**src/rtl/cam_pkg.sv**
```systemverilog
// rtl/cam_pkg.sv - shared types for the CAM request controller
package cam_pkg;

  typedef enum logic [1:0] {
    OP_WRITE      = 2'b00,
    OP_READ       = 2'b01,
    OP_SEARCH     = 2'b10,
    OP_INVALIDATE = 2'b11
  } cam_op_e;

  typedef enum logic [1:0] {
    ST_IDLE  = 2'b00,
    ST_ISSUE = 2'b01,
    ST_RESP  = 2'b10
  } cam_state_e;

endpackage

```
**src/rtl/cam_prio_enc.sv**
```systemverilog
// rtl/cam_prio_enc.sv - lowest-index priority encoder over the CAM hit vector
module cam_prio_enc #(
  parameter int DEPTH = 16,
  localparam int IDX_W = $clog2(DEPTH)
) (
  input  logic [DEPTH-1:0] hits_i,
  output logic             any_o,
  output logic [IDX_W-1:0] idx_o,
  output logic             multi_o
);

  logic [DEPTH-1:0] hits_m1;

  always_comb begin
    idx_o = '0;
    // Scan downward so the lowest set bit is the last one written.
    for (int i = DEPTH - 1; i >= 0; i--) begin
      if (hits_i[i]) begin
        idx_o = IDX_W'(i);
      end
    end
  end

  always_comb begin
    hits_m1 = hits_i - {{(DEPTH-1){1'b0}}, 1'b1};
    any_o   = |hits_i;
    multi_o = |(hits_i & hits_m1);
  end

endmodule

```
**src/rtl/cam_ctrl.sv**
```systemverilog
// rtl/cam_ctrl.sv - CAM request controller: IDLE/ISSUE/RESP sequencing, valid bitmap, response regs
// Optional CAM_CTRL_MULTIHIT_EN adds rsp_multi_o flagging SEARCHes with two or more valid hits.
module cam_ctrl
  import cam_pkg::*;
#(
  parameter int DEPTH = 16,
  parameter int WIDTH = 32,
  localparam int IDX_W = $clog2(DEPTH)
) (
`ifdef CAM_CTRL_MULTIHIT_EN
  output logic                   rsp_multi_o,
`endif
  input  logic                   clk,
  input  logic                   rst,
  input  logic                   req_valid_i,
  output logic                   req_ready_o,
  input  logic [1:0]             req_op_i,
  input  logic [IDX_W-1:0]       req_addr_i,
  input  logic [WIDTH-1:0]       req_data_i,
  output logic                   rsp_valid_o,
  input  logic                   rsp_ready_i,
  output logic                   rsp_hit_o,
  output logic [IDX_W-1:0]       rsp_idx_o,
  output logic [WIDTH-1:0]       rsp_data_o,
  output logic [DEPTH-1:0]       cell_wr_en_o,
  output logic [DEPTH-1:0]       cell_rd_en_o,
  output logic [DEPTH-1:0]       cell_srch_o,
  output logic [WIDTH-1:0]       cell_wdata_o,
  output logic [WIDTH-1:0]       cell_key_o,
  input  logic [DEPTH-1:0]       cell_match_i,
  input  logic [DEPTH-1:0]       cell_rd_vld_i,
  input  logic [DEPTH*WIDTH-1:0] cell_rd_data_i
);

  cam_state_e       state_q, state_d;
  cam_op_e          op_q, op_d;
  logic [IDX_W-1:0] addr_q, addr_d;
  logic [WIDTH-1:0] data_q, data_d;
  logic [DEPTH-1:0] valid_q, valid_d;
  logic             rsp_hit_q, rsp_hit_d;
  logic [IDX_W-1:0] rsp_idx_q, rsp_idx_d;
  logic [WIDTH-1:0] rsp_data_q, rsp_data_d;
  logic             rsp_multi_q, rsp_multi_d;

  logic             in_range;
  logic [DEPTH-1:0] sel;
  logic [DEPTH-1:0] hits;
  logic [WIDTH-1:0] rd_data;
  logic             enc_any;
  logic [IDX_W-1:0] enc_idx;
  logic             enc_multi;

  // Out-of-range addresses (non-power-of-2 DEPTH) select no entry at all.
  always_comb begin
    in_range = {1'b0, addr_q} < (IDX_W+1)'(DEPTH);
    sel      = in_range ? ({{(DEPTH-1){1'b0}}, 1'b1} << addr_q) : '0;
    hits     = cell_match_i & valid_q;
  end

  always_comb begin
    rd_data = '0;
    for (int i = 0; i < DEPTH; i++) begin
      if (sel[i] && cell_rd_vld_i[i]) begin
        rd_data = cell_rd_data_i[i*WIDTH +: WIDTH];
      end
    end
  end

  cam_prio_enc #(.DEPTH(DEPTH)) u_prio_enc (
    .hits_i  (hits),
    .any_o   (enc_any),
    .idx_o   (enc_idx),
    .multi_o (enc_multi)
  );

  always_ff @(posedge clk) begin
    if (rst) begin
      state_q     <= ST_IDLE;
      op_q        <= OP_WRITE;
      addr_q      <= '0;
      data_q      <= '0;
      valid_q     <= '0;
      rsp_hit_q   <= 1'b0;
      rsp_idx_q   <= '0;
      rsp_data_q  <= '0;
      rsp_multi_q <= 1'b0;
    end else begin
      state_q     <= state_d;
      op_q        <= op_d;
      addr_q      <= addr_d;
      data_q      <= data_d;
      valid_q     <= valid_d;
      rsp_hit_q   <= rsp_hit_d;
      rsp_idx_q   <= rsp_idx_d;
      rsp_data_q  <= rsp_data_d;
      rsp_multi_q <= rsp_multi_d;
    end
  end

  always_comb begin
    state_d = state_q;
    case (state_q)
      ST_IDLE:  if (req_valid_i) state_d = ST_ISSUE;
      ST_ISSUE: state_d = ST_RESP;
      ST_RESP:  if (rsp_ready_i) state_d = ST_IDLE;
      default:  state_d = ST_IDLE;
    endcase
  end

  always_comb begin
    op_d        = op_q;
    addr_d      = addr_q;
    data_d      = data_q;
    valid_d     = valid_q;
    rsp_hit_d   = rsp_hit_q;
    rsp_idx_d   = rsp_idx_q;
    rsp_data_d  = rsp_data_q;
    rsp_multi_d = rsp_multi_q;
    if (state_q == ST_IDLE && req_valid_i) begin
      op_d   = cam_op_e'(req_op_i);
      addr_d = req_addr_i;
      data_d = req_data_i;
    end
    // Valid-bitmap updates commit at the end of ISSUE, so a following SEARCH sees them.
    if (state_q == ST_ISSUE) begin
      rsp_hit_d   = in_range;
      rsp_idx_d   = addr_q;
      rsp_data_d  = '0;
      rsp_multi_d = 1'b0;
      case (op_q)
        OP_WRITE:      valid_d = valid_q | sel;
        OP_READ: begin
          rsp_hit_d  = |(valid_q & sel);
          rsp_data_d = rd_data;
        end
        OP_SEARCH: begin
          rsp_hit_d   = enc_any;
          rsp_idx_d   = enc_idx;
          rsp_multi_d = enc_multi;
        end
        OP_INVALIDATE: valid_d = valid_q & ~sel;
        default: ;
      endcase
    end
  end

  always_comb begin
    req_ready_o  = (state_q == ST_IDLE);
    rsp_valid_o  = (state_q == ST_RESP);
    cell_wr_en_o = '0;
    cell_rd_en_o = '0;
    cell_srch_o  = '0;
    if (state_q == ST_ISSUE) begin
      cell_wr_en_o = (op_q == OP_WRITE)  ? sel : '0;
      cell_rd_en_o = (op_q == OP_READ)   ? sel : '0;
      cell_srch_o  = (op_q == OP_SEARCH) ? '1  : '0;
    end
  end

  assign cell_wdata_o = data_q;
  assign cell_key_o   = data_q;
  assign rsp_hit_o    = rsp_hit_q;
  assign rsp_idx_o    = rsp_idx_q;
  assign rsp_data_o   = rsp_data_q;

`ifdef CAM_CTRL_MULTIHIT_EN
  assign rsp_multi_o = rsp_multi_q;
`else
  logic unused_multi;
  assign unused_multi = rsp_multi_q;
`endif

endmodule

```
**config.mk**
```make
export PLATFORM = asap7
export DESIGN_NAME = cam_ctrl
export DESIGN_NICKNAME = d
export VERILOG_FILES = /design/src/rtl/cam_pkg.sv /design/src/rtl/cam_prio_enc.sv /design/src/rtl/cam_ctrl.sv
export SDC_FILE = /design/constraint.sdc
export NUM_CORES = 1
export LEC_CHECK = 0
export ABC_AREA = 1
export BUFFER_PORTS_ARGS = -buffer_cell BUFx2_ASAP7_75t_R
export CORE_AREA = 0.5 0.5 25 25.2
export CORNER = TC
export DETAILED_ROUTE_END_ITERATION = 6
export DIE_AREA = 0 0 25.5 25.7
export GPL_ROUTABILITY_DRIVEN = 1
export SYNTH_ARGS = -nofsm -noshare
export SYNTH_HDL_FRONTEND = slang
export SYNTH_SLANG_ARGS = --single-unit
```
**constraint.sdc**
```tcl
# times in ps, capacitances in fF
create_clock -name clk -period 340 [get_ports clk]
set_input_delay 17 -clock clk [delete_from_list [all_inputs] [get_ports clk]]
set_output_delay 17 -clock clk [all_outputs]
set_load 2 [all_outputs]
```
==> results of run 1 <==
[placed cells by master (no fill, tap or decap), types with 2 or more instances in the layout]
cell / Yosys / final
BUFx2_ASAP7_75t_R: 135 / 848
INVx1_ASAP7_75t_R: 238 / 236
OA21x2_ASAP7_75t_R: 196 / 196
OAI21x1_ASAP7_75t_R: 132 / 132
AOI21x1_ASAP7_75t_R: 116 / 116
AO21x1_ASAP7_75t_R: 108 / 108
NAND2x1_ASAP7_75t_R: 105 / 105
NAND3x1_ASAP7_75t_R: 97 / 97
DFFHQNx1_ASAP7_75t_R: 93 / 93
NOR2x1_ASAP7_75t_R: 89 / 87
OR2x2_ASAP7_75t_R: 65 / 65
BUFx3_ASAP7_75t_R: 15 / 64
BUFx6f_ASAP7_75t_R: 7 / 43
AND3x1_ASAP7_75t_R: 39 / 39
AND2x2_ASAP7_75t_R: 39 / 37
AO221x1_ASAP7_75t_R: 33 / 33
BUFx8_ASAP7_75t_R: 0 / 9
AO22x1_ASAP7_75t_R: 8 / 8
INVx3_ASAP7_75t_R: 3 / 5
NAND2x2_ASAP7_75t_R: 5 / 5
BUFx4f_ASAP7_75t_R: 2 / 5
OR3x1_ASAP7_75t_R: 4 / 4
NOR2x2_ASAP7_75t_R: 2 / 4
AND2x4_ASAP7_75t_R: 2 / 4
AOI22x1_ASAP7_75t_R: 4 / 4
BUFx12f_ASAP7_75t_R: 0 / 4
OR4x1_ASAP7_75t_R: 3 / 3
BUFx24_ASAP7_75t_R: 0 / 3
AND4x1_ASAP7_75t_R: 2 / 2
AND4x2_ASAP7_75t_R: 2 / 2
INVx2_ASAP7_75t_R: 1 / 2
BUFx10_ASAP7_75t_R: 0 / 2
CKINVDCx5p33_ASAP7_75t_R: 0 / 2
BUFx16f_ASAP7_75t_R: 0 / 2
[cell type report]
cell class / instances / area [um2] / area share
inverter: 243 / 10.8 / 0.0456
tap: 182 / 5.31 / 0.0224
clock buffer: 11 / 2.22 / 0.00934
timing repair buffer: 969 / 77.0 / 0.325
multi-input combinational: 1056 / 114 / 0.479
sequential: 93 / 27.1 / 0.114
clock inverter: 5 / 1.17 / 0.00492
[layer usage]
layer / share of wire / global-route usage / wire (um) / up-vias
M1: - / - / - / 6731
M2: 0.34 / 0.267 / 2410 / 9206
M3: 0.46 / 0.250 / 3290 / 1684
M4: 0.15 / 0.0599 / 1090 / 377
M5: 0.045 / 0.0335 / 323 / 0
M6: 0 / 0 / 0 / 0
M7: 0 / 0 / 0 / -
[sequential cells by signal, indices dropped and copies added (netlist names)]
name	count
cell_key_o	32
rsp_data_o	32
valid_q	16
addr_q	4
rsp_idx_o	4
op_q	2
state_q	2
rsp_hit_o	1
[report_power, final]
| part | internal [mW] | switching (mW) |
|---|---|---|
| sequential | 0.342 | 0.00598 |
| clock | 0.142 | 0.138 |
| combinational | 0.278 | 0.292 |
| total | 0.763 | 0.436 |
[through the flow]
step	cell area (um2)	power, mW
after floorplan	164	0.684
after global placement	222	0.898
after detailed placement	222	0.900
after CTS	237	1.20
after global routing	237	1.23
final	237	1.20
[what timing repair did]
item,CTS,global route
gates resized for setup,21,11
setup buffers,14,6
setup endpoints to repair,36,39
cloned,4,1
pin swaps,9,27
hold endpoints to repair,73,0
hold buffers,113,0
[path summary, 6_finish.rpt]
check	from	end	slack (ps)	cells after the start
setup / recovery	addr_q[2]	rsp_data_o[15]	-38	15
hold / removal	rst	rsp_data_o[8]	3	2
setup reg to reg	addr_q[2]	rsp_data_o[15]	-38	15
hold reg to reg	rsp_data_o[6]	rsp_data_o[6]	66	2
[kinds of logic after synthesis]
| group | share of synthesized area |
|---|---|
| AO/OA/AOI/OAI | 0.397 |
| buffers and inverters | 0.142 |
| flip-flops | 0.166 |
| AND/OR/NAND/NOR | 0.296 |
[worst register-to-register path, stage by stage (launching register included)]
cell and delay, ps:
DFFHQNx1_ASAP7_75t_R 61, BUFx3_ASAP7_75t_R 26, INVx4_ASAP7_75t_R 11, BUFx6f_ASAP7_75t_R 19
NOR3x2_ASAP7_75t_R 28, BUFx12f_ASAP7_75t_R 36, NAND3x1_ASAP7_75t_R 27, NAND2x1_ASAP7_75t_R 18
OAI21x1_ASAP7_75t_R 13, NAND3x1_ASAP7_75t_R 23, AOI21x1_ASAP7_75t_R 17, OAI21x1_ASAP7_75t_R 18
NOR2x1_ASAP7_75t_R 19, AOI21x1_ASAP7_75t_R 17, OAI21x1_ASAP7_75t_R 12, AOI21x1_ASAP7_75t_R 12
==> qor.yml, run 1 <==
status: "complete, but fails checks"
violations: "setup timing"
synthesis.area_per_instance_um2: 0.105
ys_types: 34
syn-num-nets: 2137
peakVddDrop_mv: 2.59
critical_path.startpoint_type: "flip-flop"
final_period_minus_worst_setup_slack_ps: 378
final.setup.worst_slack_ps: -37.7
finClkSkew_ps: 6.23
post_synth_instance_area_um2: 164
wl_um: 7110
worst_setup_path_end_kind: "flip-flop"
path_type_of_the_worst_setup_path: "reg -> reg"
holdCritPathClass: "in -> reg"
die-width_um: 25.5
postRouteAntennaNets: 0
n_fill_cell: 2978
finish.net_count: 2958
clk_transition_reported_paths_ps: 22
die_height_um: 25.7
via_count_normalized_by_instance_count: 7.03
cpLargestDelayFamily: "simple AND/OR/NAND/NOR gates"
route.detailed.drc: 0
gr-usage-all-layers: 0.125
slew-limit-headroom: 0.565
clkLatencyLatePin_ps: 62
timing.fmax_mhz: 2650
vias_in_the_first_global_route: 17200
syn_inst: 1551
ys.flop_type: "DFFHQNx1_ASAP7_75t_R"
floorplan.rows: 91
ctsHtreeMaxLevel: 3
critPathMaxFanout: 17
post-dp-hpwl_um: 5850
num_antenna_cells: 0
die_area_um2: 655
layout-drive-gt1-share: 0.551
postSynthRegisterBits: 93
starting_density: 0.273
final_hold_viol_count: 0
setup_viol: 32
timing.final.max_slew_violations: 0
timing.max_cap.violations: 0
areaGrowthSynthToFinish_pct: 45.0
tritoncts.num_buffers: 9
routabilityCongestion: 0.625
grt-ovfl-total: 0
power.static_leakage_nw: 255
fin_setup_tns_ps: -840
io_buffer_count: 736
worstPathArrival_ps: 420
top_level_ports: 737
dpl_worst_slack_ps: -38.3
critical_path.n_buffers_inverters: 4
synth-async-reset-ratio: 0
worst_path_max_delay_cell: "DFFHQNx1_ASAP7_75t_R"
pin_count_of_the_biggest_net_entering_global_routing: 58
synth-warning-count: 1
synth.yosys.seq_area_share: 0.166
chain_of_cells_forming_the_critical_path: "BUFx3, INVx4, BUFx6f, NOR3x2, BUFx12f, NAND3x1, NAND2x1, OAI21x1, NAND3x1, AOI21x1, OAI21x1, NOR2x1, AOI21x1, OAI21x1, AOI21x1"
netlist_top_cells_area: "DFFHQNx1_ASAP7_75t_R, OA21x2_ASAP7_75t_R, NAND3x1_ASAP7_75t_R, OAI21x1_ASAP7_75t_R, AOI21x1_ASAP7_75t_R"
final_util: 0.396
synth.most_common_cell: "INVx1_ASAP7_75t_R"
tritoncts_clock_tree: "built"
setup_repair_after_global_routing_missed_its_margin: "yes"
core_region_area_um2: 600
cts.sink_count: 93
required_ps: 382
synth.cells.most_frequent: "INVx1_ASAP7_75t_R, OA21x2_ASAP7_75t_R, BUFx2_ASAP7_75t_R"
timing_worst_slew_pin_value_ps: 139
cts_root_buffer: "BUFx8_ASAP7_75t_R"
final_cells: 2559
powerDensity_mw_per_mm2: 5060
placed_cells: 2408
wire_length_of_the_first_global_routing_pass_um: 10000
route.vias.total: 18000
wl_per_cell_um: 2.78
yosysTopAreaCell: "DFFHQNx1_ASAP7_75t_R"
synth.top_cell.area_share: 0.166
critical_path.max_stage_delay_ps: 61
number_of_drc_markers_after_the_initial_detailed_route_iteration: 397
hold_ws_ps: 2.58
cts.path.max_buffers: 2
detailedRoute.firstPassIterationCount: 5
min_period_over_period: 1.11
(Power assumes the default switching activity.)
==> run 2: changes to the inputs <==
==> constraint.sdc (replaced) <==
# times in ps, capacitances in fF
create_clock -name clk -period 356 [get_ports clk]
set_input_delay 17.8 -clock clk [delete_from_list [all_inputs] [get_ports clk]]
set_output_delay 17.8 -clock clk [all_outputs]
set_load 2 [all_outputs]
==> run 2 against run 1 <==
- the flow still finishes with violations (setup timing)
- largest cell class unchanged
- critical endpoint is now rsp_data_o[27]
- utilization down 0.11 points
- via count shrank 0.48%
- fmax rose by 1.0%
- critical path type unchanged
==> qor.yml, run 2 (same netlist as run 1, synthesis figures left out) <==
status: "complete, but fails checks"
violations: "setup timing"
grt_util_m4: 0.0569  # -0.00308
slew-limit-headroom: 0.469  # -0.0963
cts_root_buffer: "BUFx8_ASAP7_75t_R"
globalRoutem3Util: 0.251  # +0.00103
critical_path.startpoint_type: "flip-flop"
detailedRoute.firstPassIterationCount: 4  # -1
wire_length_of_the_first_global_routing_pass_um: 10100  # +0.52%
pin_count_of_the_biggest_net_entering_global_routing: 39  # -33%
power.static_leakage_nw: 253  # -0.91%
post-layout-total-power_mw: 1.14  # -5.1%
finClkSkew_ps: 5.97  # -0.260 ps
ctsHtreeMaxLevel: 3  # unchanged
tritoncts_clock_tree: "built"
gr-usage-all-layers: 0.126  # +0.00117
fin_setup_tns_ps: -266  # +573 ps
final_cells: 2557  # -0.078%
post-dp-hpwl_um: 5890  # +0.71%
finish.net_count: 2956  # -0.068%
sequential_cell_area_um2: 27.1  # unchanged
floorplan.rows: 91  # unchanged
wl_per_cell_um: 2.80  # +0.77%
n_fill_cell: 3012  # +1.1%
clk_transition_reported_paths_ps: 22  # about the same
multi_input_comb_area_um2: 114  # +0.27%
peakVddDrop_mv: 2.77  # +6.9%
areaGrowthSynthToFinish_pct: 44.6
tritoncts.num_buffers: 9  # unchanged
setup_viol: 28  # -13%
globalRoute.busiestLayer: "M2"
final_period_minus_worst_setup_slack_ps: 374  # -3.77 ps
timing.fmax_mhz: 2670  # +1.0%
timing.final.max_slew_violations: 0  # unchanged
cts.sink_count: 93  # unchanged
num_antenna_cells: 0  # unchanged
route.vias.total: 17900  # -0.48%
timing.max_cap.violations: 0  # unchanged
layout_common_cells: "BUFx2_ASAP7_75t_R, INVx1_ASAP7_75t_R, OA21x2_ASAP7_75t_R"
final.setup.worst_slack_ps: -17.9  # +19.8 ps
hold_ws_ps: 3.58  # +1.00 ps
holdCritPathClass: "in -> reg"
die_height_um: 25.7  # unchanged
top_level_ports: 737  # unchanged
routabilityCongestion: 0.646  # +3.4%
via_count_normalized_by_instance_count: 7.00  # -0.41%
die_area_um2: 655  # unchanged
worstPathArrival_ps: 418  # -2 ps
required_ps: 400  # +17 ps
vias_in_the_first_global_route: 17200  # -0.081%
dpl_worst_slack_ps: -28.4  # +9.90 ps
path_type_of_the_worst_setup_path: "reg -> reg"
core_region_area_um2: 600  # unchanged
m4WireLength_um: 1080  # -1.2%
cts.path.max_buffers: 2  # unchanged
die-width_um: 25.5  # unchanged
clkLatencyLatePin_ps: 62  # about the same
final_common_cell: "BUFx2_ASAP7_75t_R"
min_period_over_period: 1.05  # -0.0605
layout-drive-gt1-share: 0.551  # about the same
route.detailed.drc: 0  # unchanged
setup_repair_after_global_routing_missed_its_margin: "yes"
critPathMaxFanout: 32  # +15
m3_wirelength_um: 3310  # +0.67%
worst_setup_path_end_kind: "flip-flop"
timing_worst_slew_pin_value_ps: 170  # +30.8 ps
grt-ovfl-total: 0  # unchanged
starting_density: 0.273  # unchanged
final_hold_viol_count: 0  # unchanged
io_buffer_count: 736  # unchanged
postRouteAntennaNets: 0  # unchanged
wl_um: 7160  # +0.69%
ff2ff_setup_slack_ps: -18  # +20 ps
use_m2: 0.274  # +0.00724
powerDensity_mw_per_mm2: 4810  # -4.9%
number_of_drc_markers_after_the_initial_detailed_route_iteration: 327  # -18%
m2Wirelength_um: 2440  # +1.4%
placed_cells: 2396  # -0.50%
-- run 2: cell count changes in the layout (fill, tap and decap cells not counted), sizes merged --
cell,delta
BUF,-3
INV,+3
CKINVDC,-2
-- run 2: what timing repair did --
item	CTS	global route
pin swaps	19	10
gates resized for setup	27	5
endpoints found under the hold margin	73	1
gates cloned	3	0
setup endpoints to repair	25	32
hold buffers	112	1
setup buffers	26	3
-- run 2: final timing paths --
path	start	end	depth (start not counted)
setup / recovery	addr_q[2]	rsp_data_o[27]	12
hold / removal	cell_match_i[0]	rsp_idx_o[0]	5
setup reg to reg	addr_q[2]	rsp_data_o[27]	12
hold reg to reg	rsp_data_o[3]	rsp_data_o[3]	2
-- run 2: final cells by class --
| cell class | instances | share of cell area |
|---|---|---|
| Timing Repair Buffer | 967 | 0.324 |
| Clock buffer | 10 | 0.00752 |
| Inverter | 243 | 0.0458 |
| Sequential cell | 93 | 0.115 |
| Multi-Input combinational cell | 1056 | 0.481 |
| Tap cell | 182 | 0.0224 |
| Clock inverter | 6 | 0.00395 |
-- run 2: routing by layer --
metal  vias to the layer above  part of all wire
M7                           -                 0
M6                           0                 0
M5                           4             0.046
M4                         382              0.15
M3                        1636              0.46
M2                        9164              0.34
M1                        6725                 -
-- run 2: metrics by stage --
stage	utilization	instance area, um2
floorplan	-	164
global placement	0.367	220
detailed placement	0.367	220
CTS	0.393	236
global route	0.394	237
finish	0.394	237
-- run 2: power breakdown --
part / internal [mW] / switching (mW)
Clock: 0.112 / 0.136
Sequential: 0.327 / 0.00600
Combinational: 0.275 / 0.282
Total: 0.713 / 0.424
-- run 2: critical path, stage by stage, from the launching register on --
cell and delay, ps:
DFFHQNx1_ASAP7_75t_R 73, INVx4_ASAP7_75t_R 20, AND4x2_ASAP7_75t_R 41, NAND2x1_ASAP7_75t_R 13
BUFx10_ASAP7_75t_R 27, OA21x2_ASAP7_75t_R 35, NAND3x1_ASAP7_75t_R 20, AOI21x1_ASAP7_75t_R 14
OAI21x1_ASAP7_75t_R 20, NOR2x1_ASAP7_75t_R 22, AOI21x1_ASAP7_75t_R 17, OAI21x1_ASAP7_75t_R 18
AOI21x1_ASAP7_75t_R 14
==> run 3: changes to the inputs <==
--- a/config.mk
+++ b/config.mk
@@ -7,10 +7,10 @@
 export LEC_CHECK = 0
 export ABC_AREA = 1
 export BUFFER_PORTS_ARGS = -buffer_cell BUFx2_ASAP7_75t_R
-export CORE_AREA = 0.5 0.5 25 25.2
+export CORE_AREA = 1.5 1.5 23.9 24.1
 export CORNER = TC
 export DETAILED_ROUTE_END_ITERATION = 6
-export DIE_AREA = 0 0 25.5 25.7
+export DIE_AREA = 0 0 25.4 25.6
 export GPL_ROUTABILITY_DRIVEN = 1
 export SYNTH_ARGS = -nofsm -noshare
 export SYNTH_HDL_FRONTEND = slang
==> run 3 against run 2 <==
- the flow still finishes with violations (setup timing)
- setup slack better by 17 ps
- clock skew is 0.60 ps lower
- routed wire length is 8.3% higher
- die area is 0.78% lower
- clock power hardly changed
==> qor.yml, run 3 (same netlist as run 1, synthesis figures left out) <==
status: "complete, but fails checks"
violations: "setup timing"
num_antenna_cells: 0  # unchanged
vias_in_the_first_global_route: 16700  # -2.8%
postRouteAntennaNets: 0  # unchanged
wl_per_cell_um: 3.07  # +9.7%
required_ps: 400  # about the same
timing.final.max_slew_violations: 0  # unchanged
core_region_area_um2: 501  # -16%
top_level_ports: 737  # unchanged
timing_worst_slew_pin_value_ps: 176  # +6.02 ps
final_period_minus_worst_setup_slack_ps: 357  # -16.7 ps
gr-usage-all-layers: 0.137  # +0.0103
cts.sink_count: 93  # unchanged
crit_top_cell: "OAI21x1_ASAP7_75t_R"
routabilityCongestion: 0.623  # -3.6%
setup_repair_after_global_routing_missed_its_margin: "yes"
final_cells: 2525  # -1.3%
final_hold_viol_count: 0  # unchanged
path_type_of_the_worst_setup_path: "reg -> reg"
die-width_um: 25.4  # -0.39%
die_area_um2: 650  # -0.78%
critical_path.startpoint_type: "flip-flop"
final_area_um2: 234  # -1.1%
placedInstanceArea_um2: 219  # -0.32%
starting_density: 0.327  # +0.0537
tritoncts.num_buffers: 9  # unchanged
timing.max_cap.violations: 0  # unchanged
finClkSkew_ps: 5.37  # -0.598 ps
n_fill_cell: 2784  # -7.6%
hold_ws_ps: 1.74  # -1.84 ps
slew-limit-headroom: 0.450  # -0.0188
final_common_cell: "BUFx2_ASAP7_75t_R"
wl_um: 7750  # +8.3%
critPathMaxFanout: 8  # -75%
tritoncts_clock_tree: "built"
layout_common_cells: "BUFx2_ASAP7_75t_R, INVx1_ASAP7_75t_R, OA21x2_ASAP7_75t_R"
worstPathArrival_ps: 401  # -16 ps
number_of_drc_markers_after_the_initial_detailed_route_iteration: 233  # -29%
power.static_leakage_nw: 248  # -1.7%
powerDensity_mw_per_mm2: 4770  # -0.93%
route.vias.total: 18000  # +0.54%
io_buffer_count: 736  # unchanged
die_height_um: 25.6  # -0.39%
wire_length_of_the_first_global_routing_pass_um: 10700  # +5.9%
clkLatencyLatePin_ps: 62  # about the same
placed_cells: 2380  # -0.67%
floorplan.rows: 83  # -8.8%
areaGrowthSynthToFinish_pct: 43.0
worst_path_max_delay_cell: "DFFHQNx1_ASAP7_75t_R"
detailedRoute.firstPassIterationCount: 4  # unchanged
worst_setup_path_end_kind: "flip-flop"
critical_path.n_buffers_inverters: 4  # +2
layout-drive-gt1-share: 0.547  # -0.00389
ctsHtreeMaxLevel: 3  # unchanged
post-layout-total-power_mw: 1.11  # -2.0%
post-dp-hpwl_um: 6540  # +11%
finish.net_count: 2940  # -0.54%
clk_transition_reported_paths_ps: 22  # about the same
multi_input_comb_area_um2: 114  # -0.26%
peakVddDrop_mv: 2.63  # -5.1%
final.setup.worst_slack_ps: -1.16  # +16.7 ps
setup_viol: 3  # -89%
cts_root_buffer: "BUFx8_ASAP7_75t_R"
sequential_cell_area_um2: 27.1  # unchanged
via_count_normalized_by_instance_count: 7.13  # +1.8%
critical_path.max_stage_delay_ps: 56  # -17 ps
fin_setup_tns_ps: -2.38  # +264 ps
timing.fmax_mhz: 2800  # +4.7%
route.detailed.drc: 0  # unchanged
grt-ovfl-total: 0  # unchanged
pin_count_of_the_biggest_net_entering_global_routing: 41  # +5.1%
holdCritPathClass: "in -> reg"
chain_of_cells_forming_the_critical_path: "BUFx6f, NOR2x2, AND3x4, NAND2x2, BUFx6f, BUFx12f, BUFx3, OAI21x1, OAI21x1, NAND3x1, AOI21x1, OAI21x1, NOR2x1, AOI21x1, OAI21x1, AOI21x1"
cpLargestDelayFamily: "simple AND/OR/NAND/NOR gates"
min_period_over_period: 1.00  # -0.0470
cts.path.max_buffers: 2  # unchanged
run 3: per-stage QoR:
step	setup WS (ps)	util
2_1_floorplan	32.4	-
3_3_place_gp	6.83	0.438
3_5_place_dp	3.94	0.438
4_1_cts	2.31	0.461
5_1_grt	-12.3	0.467
6_report	-1.16	0.467
run 3: worst paths after layout:
check                       from        endpoint  slack, ps  cells after the start
min          cell_rd_data_i[451]   rsp_data_o[3]          2                      4
max                    addr_q[1]  rsp_data_o[17]         -1                     16
min reg2reg       rsp_data_o[31]  rsp_data_o[31]         66                      2
max reg2reg            addr_q[1]  rsp_data_o[17]         -1                     16
run 3: worst register-to-register path, stage by stage, from the launching register on:
cell and delay (ps):
DFFHQNx1_ASAP7_75t_R 56, BUFx6f_ASAP7_75t_R 27, NOR2x2_ASAP7_75t_R 14, AND3x4_ASAP7_75t_R 31
NAND2x2_ASAP7_75t_R 21, BUFx6f_ASAP7_75t_R 27, BUFx12f_ASAP7_75t_R 24, BUFx3_ASAP7_75t_R 20
OAI21x1_ASAP7_75t_R 8, OAI21x1_ASAP7_75t_R 13, NAND3x1_ASAP7_75t_R 16, AOI21x1_ASAP7_75t_R 14
OAI21x1_ASAP7_75t_R 17, NOR2x1_ASAP7_75t_R 16, AOI21x1_ASAP7_75t_R 15, OAI21x1_ASAP7_75t_R 12
AOI21x1_ASAP7_75t_R 12
run 3: report_power, final:
part	total (mW)	switching (mW)	internal, mW
sequential	0.332	0.00564	0.327
clock	0.251	0.146	0.105
combinational	0.532	0.272	0.259
total	1.11	0.424	0.691
run 3: what timing repair did:
action,CTS,global route
endpoints found under the hold margin,73,0
gates resized for setup,2,26
endpoints found under the setup margin,3,34
pin swaps,0,8
cloned,0,2
setup buffers,0,15
hold buffers,112,0
run 3: layer usage:
metal	global-route usage	routed length, um	vias to the layer above
M4	0.0790	1220	406
M3	0.260	3340	1689
M5	0.0521	570	2
M1	-	-	6695
M6	0	0	0
M2	0.281	2620	9215
M7	0	0	-
run 3: final cells by class:
type,instances,area share
Tap cell,166,0.0207
Inverter,243,0.0462
Sequential cell,93,0.116
Timing Repair Buffer,951,0.318
Multi-Input combinational cell,1056,0.485
Clock inverter,7,0.00686
Clock buffer,9,0.00673
